--- config.mk ---
export PLATFORM = asap7
export DESIGN_NAME = alu_cmd_driver
export DESIGN_NICKNAME = d
export VERILOG_FILES = /design/src/rtl/alu_pkg.sv /design/src/rtl/alu_golden.sv /design/src/rtl/alu_cmd_driver.sv
export SDC_FILE = /design/constraint.sdc
export NUM_CORES = 1
export LEC_CHECK = 0
export BUFFER_PORTS_ARGS = -buffer_cell BUFx2_ASAP7_75t_R
export CELL_PAD_IN_SITES_DETAIL_PLACEMENT = 2
export CELL_PAD_IN_SITES_GLOBAL_PLACEMENT = 2
export CORE_ASPECT_RATIO = 0.7
export CORE_MARGIN = 1
export CORE_UTILIZATION = 32
export CORNER = BC
export CTS_CLUSTER_DIAMETER = 40
export DETAILED_ROUTE_END_ITERATION = 8
export GPL_TIMING_DRIVEN = 0
export HOLD_SLACK_MARGIN = 5.0
export PLACE_DENSITY = 0.87
export SLEW_MARGIN = 10
export SYNTH_ARGS = -nofsm -noshare
export SYNTH_HDL_FRONTEND = slang
export SYNTH_SLANG_ARGS = --single-unit
--- constraint.sdc ---
# times in ps, capacitances in fF
create_clock -name CLK -period 230 [get_ports CLK]
set_input_delay 11.5 -clock CLK [delete_from_list [all_inputs] [get_ports CLK]]
set_output_delay 11.5 -clock CLK [all_outputs]
set_load 2 [all_outputs]
--- src/rtl/alu_pkg.sv ---
`default_nettype none
// +--------------------------------------------------------------------------+
// | Module   : alu_pkg                                                       |
// | Purpose  : Shared definitions for the ALU command driver: data width,    |
// |            ALU select codes and the driver FSM state type.               |
// | Revision : 1.0  initial release                                          |
// +--------------------------------------------------------------------------+
package alu_pkg;

   localparam int DATA_W = 32;

   localparam logic [2:0] SEL_ADD  = 3'b000;
   localparam logic [2:0] SEL_AND  = 3'b001;
   localparam logic [2:0] SEL_OR   = 3'b010;
   localparam logic [2:0] SEL_MUL  = 3'b011;
   localparam logic [2:0] SEL_SUB  = 3'b100;
   localparam logic [2:0] SEL_SLT  = 3'b101;
   // Idle select driven to the ALU out of reset; the ALU yields R=0, Z=1.
   localparam logic [2:0] SEL_ZERO = 3'b111;

   typedef enum logic [1:0] {
      ST_IDLE = 2'd0,
      ST_EXEC = 2'd1,
      ST_RESP = 2'd2
   } state_t;

endpackage : alu_pkg
`default_nettype wire

--- src/rtl/alu_golden.sv ---
`default_nettype none
// +--------------------------------------------------------------------------+
// | Module   : alu_golden                                                    |
// | Purpose  : Combinational reference model of the 32-bit ALU function.     |
// | Ports    : a, b   operands                                               |
// |            sel    op select (add/and/or/mul/sub/slt, 110/111 -> zero)    |
// |            r      result (mul keeps low word, sub wraps, slt unsigned)   |
// |            z      zero flag (r == 0)                                     |
// | Revision : 1.0  initial release                                          |
// +--------------------------------------------------------------------------+
module alu_golden
   import alu_pkg::*;
(
   input  logic [DATA_W-1:0] a,
   input  logic [DATA_W-1:0] b,
   input  logic [2:0]        sel,
   output logic [DATA_W-1:0] r,
   output logic              z
);

   always_comb begin
      r = '0;
      case (sel)
         SEL_ADD: r = a + b;
         SEL_AND: r = a & b;
         SEL_OR:  r = a | b;
         SEL_MUL: r = a * b;
         SEL_SUB: r = a - b;
         SEL_SLT: r = {{(DATA_W-1){1'b0}}, (a < b)};
         default: r = '0;
      endcase
   end

   assign z = (r == '0);

endmodule : alu_golden
`default_nettype wire

--- src/rtl/alu_cmd_driver.sv ---
`default_nettype none
// +--------------------------------------------------------------------------+
// | Module   : alu_cmd_driver                                                |
// | Purpose  : Initiator for the registered 32-bit ALU. Accepts one tagged   |
// |            command, drives the ALU, waits out its result/flag latency,   |
// |            captures R/Z and returns them on a valid/ready response.      |
// | Ports    : CLK, RST_N            clock, async active-low reset           |
// |            cmd_valid/cmd_ready   command handshake                       |
// |            cmd_a/b/sel/tag       command payload                         |
// |            alu_a/b/sel           operands/select to the ALU              |
// |            alu_r, alu_zflag      ALU result and zero flag                |
// |            rsp_valid/rsp_ready   response handshake                      |
// |            rsp_r/z/tag/err       response payload                        |
// |            busy, ops_done        status, completed-response counter      |
// | Option   : ALU_CMD_DRIVER_CHECK_EN builds a local ALU model and flags a  |
// |            mismatch on rsp_err; otherwise rsp_err is tied low.           |
// | Revision : 1.0  initial release                                          |
// +--------------------------------------------------------------------------+
module alu_cmd_driver
   import alu_pkg::*;
#(
   parameter int ALU_LAT = 2,
   parameter int TAG_W   = 4,
   parameter int CNT_W   = 16
) (
   input  logic              CLK,
   input  logic              RST_N,
   input  logic              cmd_valid,
   output logic              cmd_ready,
   input  logic [DATA_W-1:0] cmd_a,
   input  logic [DATA_W-1:0] cmd_b,
   input  logic [2:0]        cmd_sel,
   input  logic [TAG_W-1:0]  cmd_tag,
   output logic [DATA_W-1:0] alu_a,
   output logic [DATA_W-1:0] alu_b,
   output logic [2:0]        alu_sel,
   input  logic [DATA_W-1:0] alu_r,
   input  logic              alu_zflag,
   output logic              rsp_valid,
   input  logic              rsp_ready,
   output logic [DATA_W-1:0] rsp_r,
   output logic              rsp_z,
   output logic [TAG_W-1:0]  rsp_tag,
   output logic              rsp_err,
   output logic              busy,
   output logic [CNT_W-1:0]  ops_done
);

   localparam int c_WAIT_W = (ALU_LAT < 1) ? 1 : $clog2(ALU_LAT + 1);
   localparam logic [c_WAIT_W-1:0] c_WAIT_LOAD = c_WAIT_W'(ALU_LAT);

   state_t              r_state;
   state_t              w_state_nxt;
   logic                w_accept;
   logic                w_capture;
   logic                w_handoff;

   logic [DATA_W-1:0]   r_alu_a;
   logic [DATA_W-1:0]   r_alu_b;
   logic [2:0]          r_alu_sel;
   logic [TAG_W-1:0]    r_tag;
   logic [c_WAIT_W-1:0] r_wait;
   logic                r_rsp_valid;
   logic [DATA_W-1:0]   r_rsp_r;
   logic                r_rsp_z;
   logic [TAG_W-1:0]    r_rsp_tag;
   logic [CNT_W-1:0]    r_ops_done;

   // ---------------------------------------------------------------- FSM
   always_ff @(posedge CLK or negedge RST_N) begin
      if (!RST_N) begin
         r_state <= ST_IDLE;
      end else begin
         r_state <= w_state_nxt;
      end
   end

   always_comb begin
      w_state_nxt = r_state;
      w_accept    = 1'b0;
      w_capture   = 1'b0;
      w_handoff   = 1'b0;
      case (r_state)
         ST_IDLE: begin
            if (cmd_valid) begin
               w_accept    = 1'b1;
               w_state_nxt = ST_EXEC;
            end
         end
         ST_EXEC: begin
            // Counter was loaded with ALU_LAT at accept, so it reaches zero
            // on the edge after the ALU's flag register has settled.
            if (r_wait == '0) begin
               w_capture   = 1'b1;
               w_state_nxt = ST_RESP;
            end
         end
         ST_RESP: begin
            if (rsp_ready) begin
               w_handoff   = 1'b1;
               w_state_nxt = ST_IDLE;
            end
         end
         default: w_state_nxt = ST_IDLE;
      endcase
   end

   // ----------------------------------------------------------- datapath
   always_ff @(posedge CLK or negedge RST_N) begin
      if (!RST_N) begin
         r_alu_a     <= '0;
         r_alu_b     <= '0;
         r_alu_sel   <= SEL_ZERO;
         r_tag       <= '0;
         r_wait      <= '0;
         r_rsp_valid <= 1'b0;
         r_rsp_r     <= '0;
         r_rsp_z     <= 1'b0;
         r_rsp_tag   <= '0;
         r_ops_done  <= '0;
      end else begin
         // Operands are only rewritten on accept, so they stay on the ALU
         // bus between operations.
         if (w_accept) begin
            r_alu_a   <= cmd_a;
            r_alu_b   <= cmd_b;
            r_alu_sel <= cmd_sel;
            r_tag     <= cmd_tag;
            r_wait    <= c_WAIT_LOAD;
         end else if ((r_state == ST_EXEC) && (r_wait != '0)) begin
            r_wait <= r_wait - c_WAIT_W'(1);
         end

         if (w_capture) begin
            r_rsp_valid <= 1'b1;
            r_rsp_r     <= alu_r;
            r_rsp_z     <= alu_zflag;
            r_rsp_tag   <= r_tag;
         end

         if (w_handoff) begin
            r_rsp_valid <= 1'b0;
            r_ops_done  <= r_ops_done + CNT_W'(1);
         end
      end
   end

   // ------------------------------------------------------ result check
`ifdef ALU_CMD_DRIVER_CHECK_EN
   logic [DATA_W-1:0] w_gold_r;
   logic              w_gold_z;
   logic              r_rsp_err;

   alu_golden u_alu_golden (
      .a   (r_alu_a),
      .b   (r_alu_b),
      .sel (r_alu_sel),
      .r   (w_gold_r),
      .z   (w_gold_z)
   );

   always_ff @(posedge CLK or negedge RST_N) begin
      if (!RST_N) begin
         r_rsp_err <= 1'b0;
      end else if (w_capture) begin
         r_rsp_err <= (w_gold_r != alu_r) || (w_gold_z != alu_zflag);
      end
   end

   assign rsp_err = r_rsp_err;
`else
   assign rsp_err = 1'b0;
`endif

   // ------------------------------------------------------------ outputs
   assign cmd_ready = (r_state == ST_IDLE);
   assign busy      = (r_state != ST_IDLE);
   assign alu_a     = r_alu_a;
   assign alu_b     = r_alu_b;
   assign alu_sel   = r_alu_sel;
   assign rsp_valid = r_rsp_valid;
   assign rsp_r     = r_rsp_r;
   assign rsp_z     = r_rsp_z;
   assign rsp_tag   = r_rsp_tag;
   assign ops_done  = r_ops_done;

endmodule : alu_cmd_driver
`default_nettype wire
==> out/summary.txt, run 1 <==
DPL Wire Length: 1.70 mm
Crit. End Element: register
Max Cap Violations: 0
reg-to-reg startpoint: r_state[0]
clock sinks: 129
layout cell share with drive strength beyond 1: 55.3%
Worst Path Required: 279 ps
nets: 1434
Residual DRC: 0
peak supply drop: 9110 uV
M4 wire len: 499 um
hold path startpoint: cmd_a[8]
vias in the first global route: 7667
largest net degree at the start of global routing: 52
RSZ-0062 raised after global routing: no
Remaining Overflow, GRT: 0
chip height: 15.4 um
Post-synth ARST share: 100%
yosys warns: 1
GRT Util Overall: 11.9%
post_cts resized: 0
Antenna diodes: 0
fill cell count: 1930
# port buffers: 230
FMAX: 4.73 GHz
width of the die: 21.1 um
# setup viols final: 0
worst setup margin: 18.6 ps
Syn Inst Count: 550
GPL Wtd Cong: 0.549
core area: 251 um2
CP Launch Type: register
Slew Limit Headroom: 59.2%
drt pass-1 iters: 4
WHS: 9.76 ps
cts hold-fix bufs: 209
CTS tree: built
CP startpoint: r_state[0]
CP arrival: 260 ps
status: finished, final reports clean
end point of the critical path: rsp_r[20]
Synth area leaders: DFFASRHQNx1 (60%), AO21x1 (11%), NOR2x1 (7.8%)
Root Driver: BUFx4
post-synth cell types: 25
final WL: 4.27 mm
CP Max Fanout: 10
CTS Buf Count: 17
worst slack, placed: 43.9 ps
minimum clock period: 211 ps
Post-CTS Setup Inserts: 0
Post-synth top cells: DFFASRHQNx1 (129), INVx1 (126), AO21x1 (106)
P per Cell Area: 37600 nW/um2
#FFs+latches synth: 129
clk buf depth: 2
dominant register cell in the synthesized netlist: DFFASRHQNx1
area leader, netlist: DFFASRHQNx1
WL/cell: 2.97 um
ANT nets after route: 0
wire length on M2: 1.40 mm
post-synthesis sequential area ratio: 60.0%
R2R Path End: rsp_r[20]
Initial Utilization: 32.4%
htree depth: 4
Synth top area share: 60.0%
Fin. Hold Viols: 0
max-slew violation count: 0
clock skew: 3.61 ps
routed wl M3: 2.21 mm
reg-to-reg slack, setup: 19 ps
Tcrit/Tclk final: 91.9%
die footprint: 324 um2
Worst-Skew Late Latency: 63 ps
clock slew at reported path FFs: 12 ps
power consumption: 5.33 mW
first-pass GRT wire length: 4.62 mm
Lkg Pwr: 69.0 nW
Worst-Margin Slew: 130 ps
r2r worst-path depth: 7
top-level port count: 232
Vias per Instance: 6.38
Hold Crit Class: in -> reg
critical path class: reg -> reg
Vias: 9162
placed cell areas: 107 um2
syn avg cell area: 0.148 um2
Area Overhead vs Synth: 73.8%
cell with the most instances after synthesis: DFFASRHQNx1
post-synthesis cell area: 81.6 um2
Finished Cell Area: 142 um2
DRT iter0 DRCs: 143
Rows: 49
## per-layer routing
layer,vias to the layer above,track usage [%],part of all wire (%)
M5,2,2.95,3.9
M3,844,25.8,52
M2,5086,24.2,33
M1,3067,-,-
M4,163,5.03,12
M7,-,0,0
M6,0,0,0
## state kept, by name (all words and copies together), names as in the netlist
name,flops
rsp_z,1
alu_sel,3
rsp_tag,4
alu_a,32
alu_b,32
r_tag,4
r_wait,2
ops_done,16
rsp_valid,1
r_state,2
rsp_r,32
## critical path, stage by stage (launching register included)
cell and delay (ps):
DFFASRHQNx1 56, INVx3 18, AND4x1 37, BUFx2 29, AND2x2 19, BUFx2 12
AO21x1 11, BUFx2 13
## final cells by class
cell class / instances / area, um2 / area share, %
multi-input combinational: 266 / 24.9 / 17.5
sequential: 129 / 48.9 / 34.5
inverter: 127 / 5.58 / 3.94
clock buffer: 26 / 4.93 / 3.48
tap: 98 / 2.86 / 2.02
tie: 130 / 5.69 / 4.01
buffer: 26 / 2.11 / 1.49
clock inverter: 6 / 0.481 / 0.339
timing repair buffer: 629 / 46.4 / 32.7
## placed cells by master, fill, tap and decap left out, drive strengths merged, types with 2 or more instances in the layout
cell type,netlist,final
DFFASRHQN,129,129
AO21,106,106
NAND2,6,6
INV,127,133
NOR2,73,73
OAI21,2,2
OR4,6,6
OR3,7,7
OA21,6,6
TIEHI,1,129
AND2,36,36
XNOR2,14,14
OR5,3,3
BUF,26,681
AND3,3,3
## worst min path at each step
stage,end,slack (ps),cells after the start
2_1_floorplan,alu_sel[0],-14,0
3_3_place_gp,alu_b[22],26,2
3_5_place_dp,rsp_r[7],26,1
4_1_cts,r_tag[1],-39,2
5_1_grt,alu_a[20],7,6
6_report,alu_a[8],10,6
## kinds of logic after synthesis
family	after synthesis	synth area share (%)
other	2	0.107
AO/OA/AOI/OAI	116	12.7
flip-flops	129	60.0
buffers and inverters	153	9.44
AND/OR/NAND/NOR	136	14.9
XOR/XNOR	14	2.90
## report_power, final
group	switching (mW)	internal (mW)
logic	1.32	1.31
clock network	0.381	0.606
registers	0.323	1.39
total	2.02	3.30
## per-stage QoR
stage	instances	setup TNS (ps)	utilization, %
6_report	1437	0	56.4
5_1_grt	1437	0	56.4
4_1_cts	1249	0	50.9
3_5_place_dp	1008	0	42.7
3_3_place_gp	1006	-41.4	42.5
2_1_floorplan	678	0	-
(Power assumes the default switching activity.)
==> run 2, diff against run 1 <==
==> constraint.sdc (replaced) <==
# times in ps, capacitances in fF
create_clock -name CLK -period 225 [get_ports CLK]
set_input_delay 11.25 -clock CLK [delete_from_list [all_inputs] [get_ports CLK]]
set_output_delay 11.25 -clock CLK [all_outputs]
set_load 2 [all_outputs]
==> out/summary.txt, run 2 (synthesized netlist as in run 1, its figures left out) <==
# setup viols final: 0
vias in the first global route: 7667
Residual DRC: 0
Lkg Pwr: 69.1 nW
Worst-Skew Late Latency: 63 ps
end point of the critical path: rsp_r[8]
post_cts resized: 0
Antenna diodes: 0
M4 wire len: 479 um
Fin. Hold Viols: 0
WL/cell: 2.98 um
layout cell share with drive strength beyond 1: 55.4%
Post-CTS Setup Inserts: 0
largest net degree at the start of global routing: 52
Sw Ratio: 38.0%
r2r worst-path depth: 7
Rows: 49
GRT Util Overall: 11.9%
DRT iter0 DRCs: 253
GPL Wtd Cong: 0.549
clock sinks: 129
Area Overhead vs Synth: 74.1%
status: finished, final reports clean
RSZ-0062 raised after global routing: no
nets: 1437
drt pass-1 iters: 4
Comb power frac: 49.3%
die footprint: 324 um2
Vias per Instance: 6.37
Max Cap Violations: 0
reg-to-reg slack, setup: 13 ps
Remaining Overflow, GRT: 0
chip height: 15.4 um
Crit. End Element: register
clock skew: 3.15 ps
Tcrit/Tclk final: 94.2%
placed cells: 1008
width of the die: 21.1 um
most frequent cells in the layout: BUFx2 (647), DFFASRHQNx1 (129), TIEHIx1 (129)
htree depth: 4
WHS: 8.05 ps
DPL Wire Length: 1.70 mm
# port buffers: 230
final WL: 4.30 mm
CP Max Fanout: 10
Initial Utilization: 32.4%
first-pass GRT wire length: 4.62 mm
minimum clock period: 212 ps
fill cell count: 1928
critical path class: reg -> reg
clk buf depth: 2
Vias: 9167
clock slew at reported path FFs: 14 ps
top-level port count: 232
R2R Path End: rsp_r[8]
Slew Limit Headroom: 61.6%
peak supply drop: 8550 uV
FMAX: 4.72 GHz
CTS tree: built
internal power: 3.39 mW
CP arrival: 262 ps
ANT nets after route: 0
max-slew violation count: 0
routed wl M3: 2.21 mm
reg-to-reg startpoint: r_state[0]
Root Driver: BUFx4
Layout Cells excl Fill: 1440
Clk pwr share: 18.6%
CP startpoint: r_state[0]
CP Launch Type: register
P per Cell Area: 38500 nW/um2
Worst-Margin Slew: 123 ps
wire length on M2: 1.46 mm
CTS Buf Count: 17
NetSw: 2.08 mW
commonest non-fill, non-tap cell in the layout: BUFx2
Sequential Power Share: 32.1%
Worst Path Required: 275 ps
core area: 251 um2
Hold Crit Class: in -> reg
-- run 2: changes by cell type in the layout (fill, tap and decap cells not counted) --
cell and change:
BUFx2 +3
-- run 2: worst min-delay path by stage --
stage                       to  slack (ps)       start  cells after the start
CTS                   r_tag[1]         -39  cmd_tag[1]                      2
finish               rsp_r[31]           8   alu_r[31]                      6
detailed placement    rsp_r[7]          25       RST_N                      1
global route         rsp_r[31]           6   alu_r[31]                      6
global placement     alu_b[22]          26   cmd_b[22]                      2
floorplan           alu_sel[0]         -15       RST_N                      0
-- run 2: final cells by class --
class	count	area, um2	area share [%]
Multi-Input combinational cell	266	24.9	17.5
Tie cell	130	5.69	4.00
Clock buffer	26	4.93	3.47
Tap cell	98	2.86	2.01
Timing Repair Buffer	632	46.6	32.8
Sequential cell	129	48.9	34.4
Buffer	26	2.11	1.49
Clock inverter	6	0.481	0.339
Inverter	127	5.58	3.93
-- run 2: metal layers --
| metal | global-route usage, % | up-vias |
|---|---|---|
| M1 | - | 3073 |
| M2 | 24.2 | 5128 |
| M3 | 25.8 | 806 |
| M4 | 5.03 | 158 |
| M5 | 2.95 | 2 |
| M6 | 0 | 0 |
| M7 | 0 | - |
-- run 2: critical path, stage by stage, from the launching register on --
cell and delay (ps):
DFFASRHQNx1 56, INVx3 18, AND4x1 37, BUFx2 29, AND2x2 19, BUFx2 12
AO21x1 11, BUFx2 14
-- run 2: repair_timing --
item	in CTS	in global routing
hold buffers	209	191
endpoints found under the hold margin	173	112
endpoints found under the setup margin	0	0
-- run 2: per-stage QoR --
step / total power, mW / cell area [um2] / worst slack [ps] / utilization (%) / setup TNS, ps
3_5_place_dp: 3.71 / 107 / 38.9 / 42.7 / 0
6_report: 5.47 / 142 / 13.1 / 56.5 / 0
5_1_grt: 5.61 / 142 / 8.12 / 56.5 / 0
3_3_place_gp: 3.68 / 107 / -22.1 / 42.5 / -55.6
2_1_floorplan: 3.02 / 87.2 / 54.2 / - / 0
4_1_cts: 5.03 / 128 / 29.4 / 50.9 / 0
-- run 2: power groups by stage --
stage	Combinational [mW]	Clock, mW	Sequential (mW)
floorplan	1.35	0	1.67
global placement	1.98	0	1.70
detailed placement	2.00	0	1.70
CTS	2.34	0.998	1.69
global route	2.79	1.05	1.77
finish	2.70	1.02	1.76
==> run 3, diff against run 2 <==
--- a/config.mk
+++ b/config.mk
@@ -21,3 +21,4 @@
 export SYNTH_ARGS = -nofsm -noshare
 export SYNTH_HDL_FRONTEND = slang
 export SYNTH_SLANG_ARGS = --single-unit
+export TNS_END_PERCENT = 30
==> constraint.sdc (replaced) <==
# times in ps, capacitances in fF
create_clock -name CLK -period 225 [get_ports CLK]
set_input_delay 45 -clock CLK [delete_from_list [all_inputs] [get_ports CLK]]
set_output_delay 45 -clock CLK [all_outputs]
set_load 2 [all_outputs]
==> out/summary.txt, run 3 (synthesized netlist as in run 1, its figures left out) <==
Slew Limit Headroom: 68.1%
reg-to-reg startpoint: r_state[0]
P per Cell Area: 39200 nW/um2
die footprint: 324 um2
Tcrit/Tclk final: 92.5%
Rows: 49
Clk pwr share: 20.7%
clock slew at reported path FFs: 11 ps
Sum Neg Setup Slack: 0 ps
# port buffers: 230
Area Overhead vs Synth: 49.2%
reg-to-reg slack, setup: 39 ps
Fin. Hold Viols: 0
Hold EP: alu_a[25]
chip height: 15.4 um
commonest non-fill, non-tap cell in the layout: BUFx2
most frequent cells in the layout: BUFx2 (368), DFFASRHQNx1 (129), TIEHIx1 (129)
max-slew violation count: 0
Sw Ratio: 36.1%
placed cell areas: 107 um2
placed cells: 1008
vias in the first global route: 6922
Finished Cell Area: 122 um2
ANT nets after route: 0
GRT Util Overall: 9.74%
status: finished, final reports clean
Hold Crit Class: in -> reg
minimum clock period: 208 ps
nets: 1158
first-pass GRT wire length: 3.86 mm
FMAX: 4.81 GHz
DRT iter0 DRCs: 130
Worst Path Required: 180 ps
Layout Cells excl Fill: 1161
Root Driver: BUFx4
Lkg Pwr: 56.5 nW
largest net degree at the start of global routing: 52
CP Launch Type: register
clock sinks: 129
Worst-Margin Slew: 102 ps
top-level port count: 232
CP Max Fanout: 5
CTS Buf Count: 17
Crit. End Element: output port
NetSw: 1.72 mW
sequence of cells on the critical path: AND2x2 > INVx1 > BUFx2
WL/cell: 2.35 um
Vias: 6930
GPL Wtd Cong: 0.549
worst hold stages: 3
r2r worst-path depth: 5
Residual DRC: 0
Critical-path top delay cell: DFFASRHQNx1
drt pass-1 iters: 3
layout cell share with drive strength beyond 1: 43.7%
CP arrival: 163 ps
Vias per Instance: 5.97
final WL: 2.72 mm
internal power: 3.05 mW
core area: 251 um2
Sequential Power Share: 35.6%
CP peak stage delay: 55 ps
htree depth: 4
critical path class: reg -> out
Remaining Overflow, GRT: 0
R2R Path End: rsp_r[29]
power consumption: 4.77 mW
hold path startpoint: cmd_a[25]
Initial Utilization: 32.4%
Worst-Skew Late Latency: 61 ps
RSZ-0062 raised after global routing: no
clk buf depth: 2
post_cts resized: 0
Antenna diodes: 0
CTS tree: built
Comb power frac: 43.8%
Max Cap Violations: 0
width of the die: 21.1 um
# setup viols final: 0
clock skew: 3.61 ps
DPL Wire Length: 1.70 mm
peak supply drop: 8870 uV
## run 3: worst max-delay path by stage
stage	from	to	slack (ps)	depth (start not counted)
6_report	r_state[0]	busy	17	3
5_1_grt	r_state[0]	busy	9	3
4_1_cts	r_state[0]	busy	14	3
3_5_place_dp	r_state[0]	rsp_r[30]	39	5
3_3_place_gp	RST_N	alu_sel[2]	-56	1
2_1_floorplan	ops_done[0]	ops_done[9]	54	5
## run 3: routing by layer
metal | vias up | share of wire (%) | wire length, um | global-route usage (%)
M1 | 2516 | - | - | -
M2 | 3807 | 36 | 978 | 20.6
M3 | 468 | 50 | 1350 | 19.5
M4 | 139 | 10 | 277 | 4.50
M5 | 0 | 4.3 | 117 | 3.11
M6 | 0 | 0 | 0 | 0
M7 | - | 0 | 0 | 0
## run 3: area by class of cell
cell class	count	area, um2
fill	1721	130
tap	98	2.86
inverter	127	5.58
sequential	129	48.9
multi-input combinational	266	24.9
buffer	26	2.11
clock buffer	26	4.93
clock inverter	6	0.481
tie	130	5.69
timing repair buffer	353	26.2
## run 3: metrics by stage
stage	utilization [%]	hold slack [ps]	setup WS [ps]
2_1_floorplan	-	19.2	54.2
3_3_place_gp	42.5	38.3	-55.9
3_5_place_dp	42.7	39.1	38.9
4_1_cts	47.6	5.04	13.7
5_1_grt	48.4	4.81	8.50
6_report	48.4	8.07	16.9
## run 3: power groups by stage
stage               logic, mW  clock network (mW)  registers [mW]
finish                   2.09               0.987            1.70
global route             2.19                1.03            1.72
CTS                      2.05               0.998            1.69
detailed placement       2.00                   0            1.70
global placement         1.98                   0            1.70
floorplan                1.35                   0            1.67
## run 3: timing repair
| item | CTS | global route |
|---|---|---|
| setup buffers | 0 | 0 |
| endpoints found under the hold margin | 116 | 28 |
| hold buffers | 93 | 28 |
## run 3: critical path: cells and delay by family, from the launching register on
family | cells | cell delay (ps)
DFF | 1 | 55
and+or+nand+nor | 1 | 25
buffers and inverters | 2 | 22
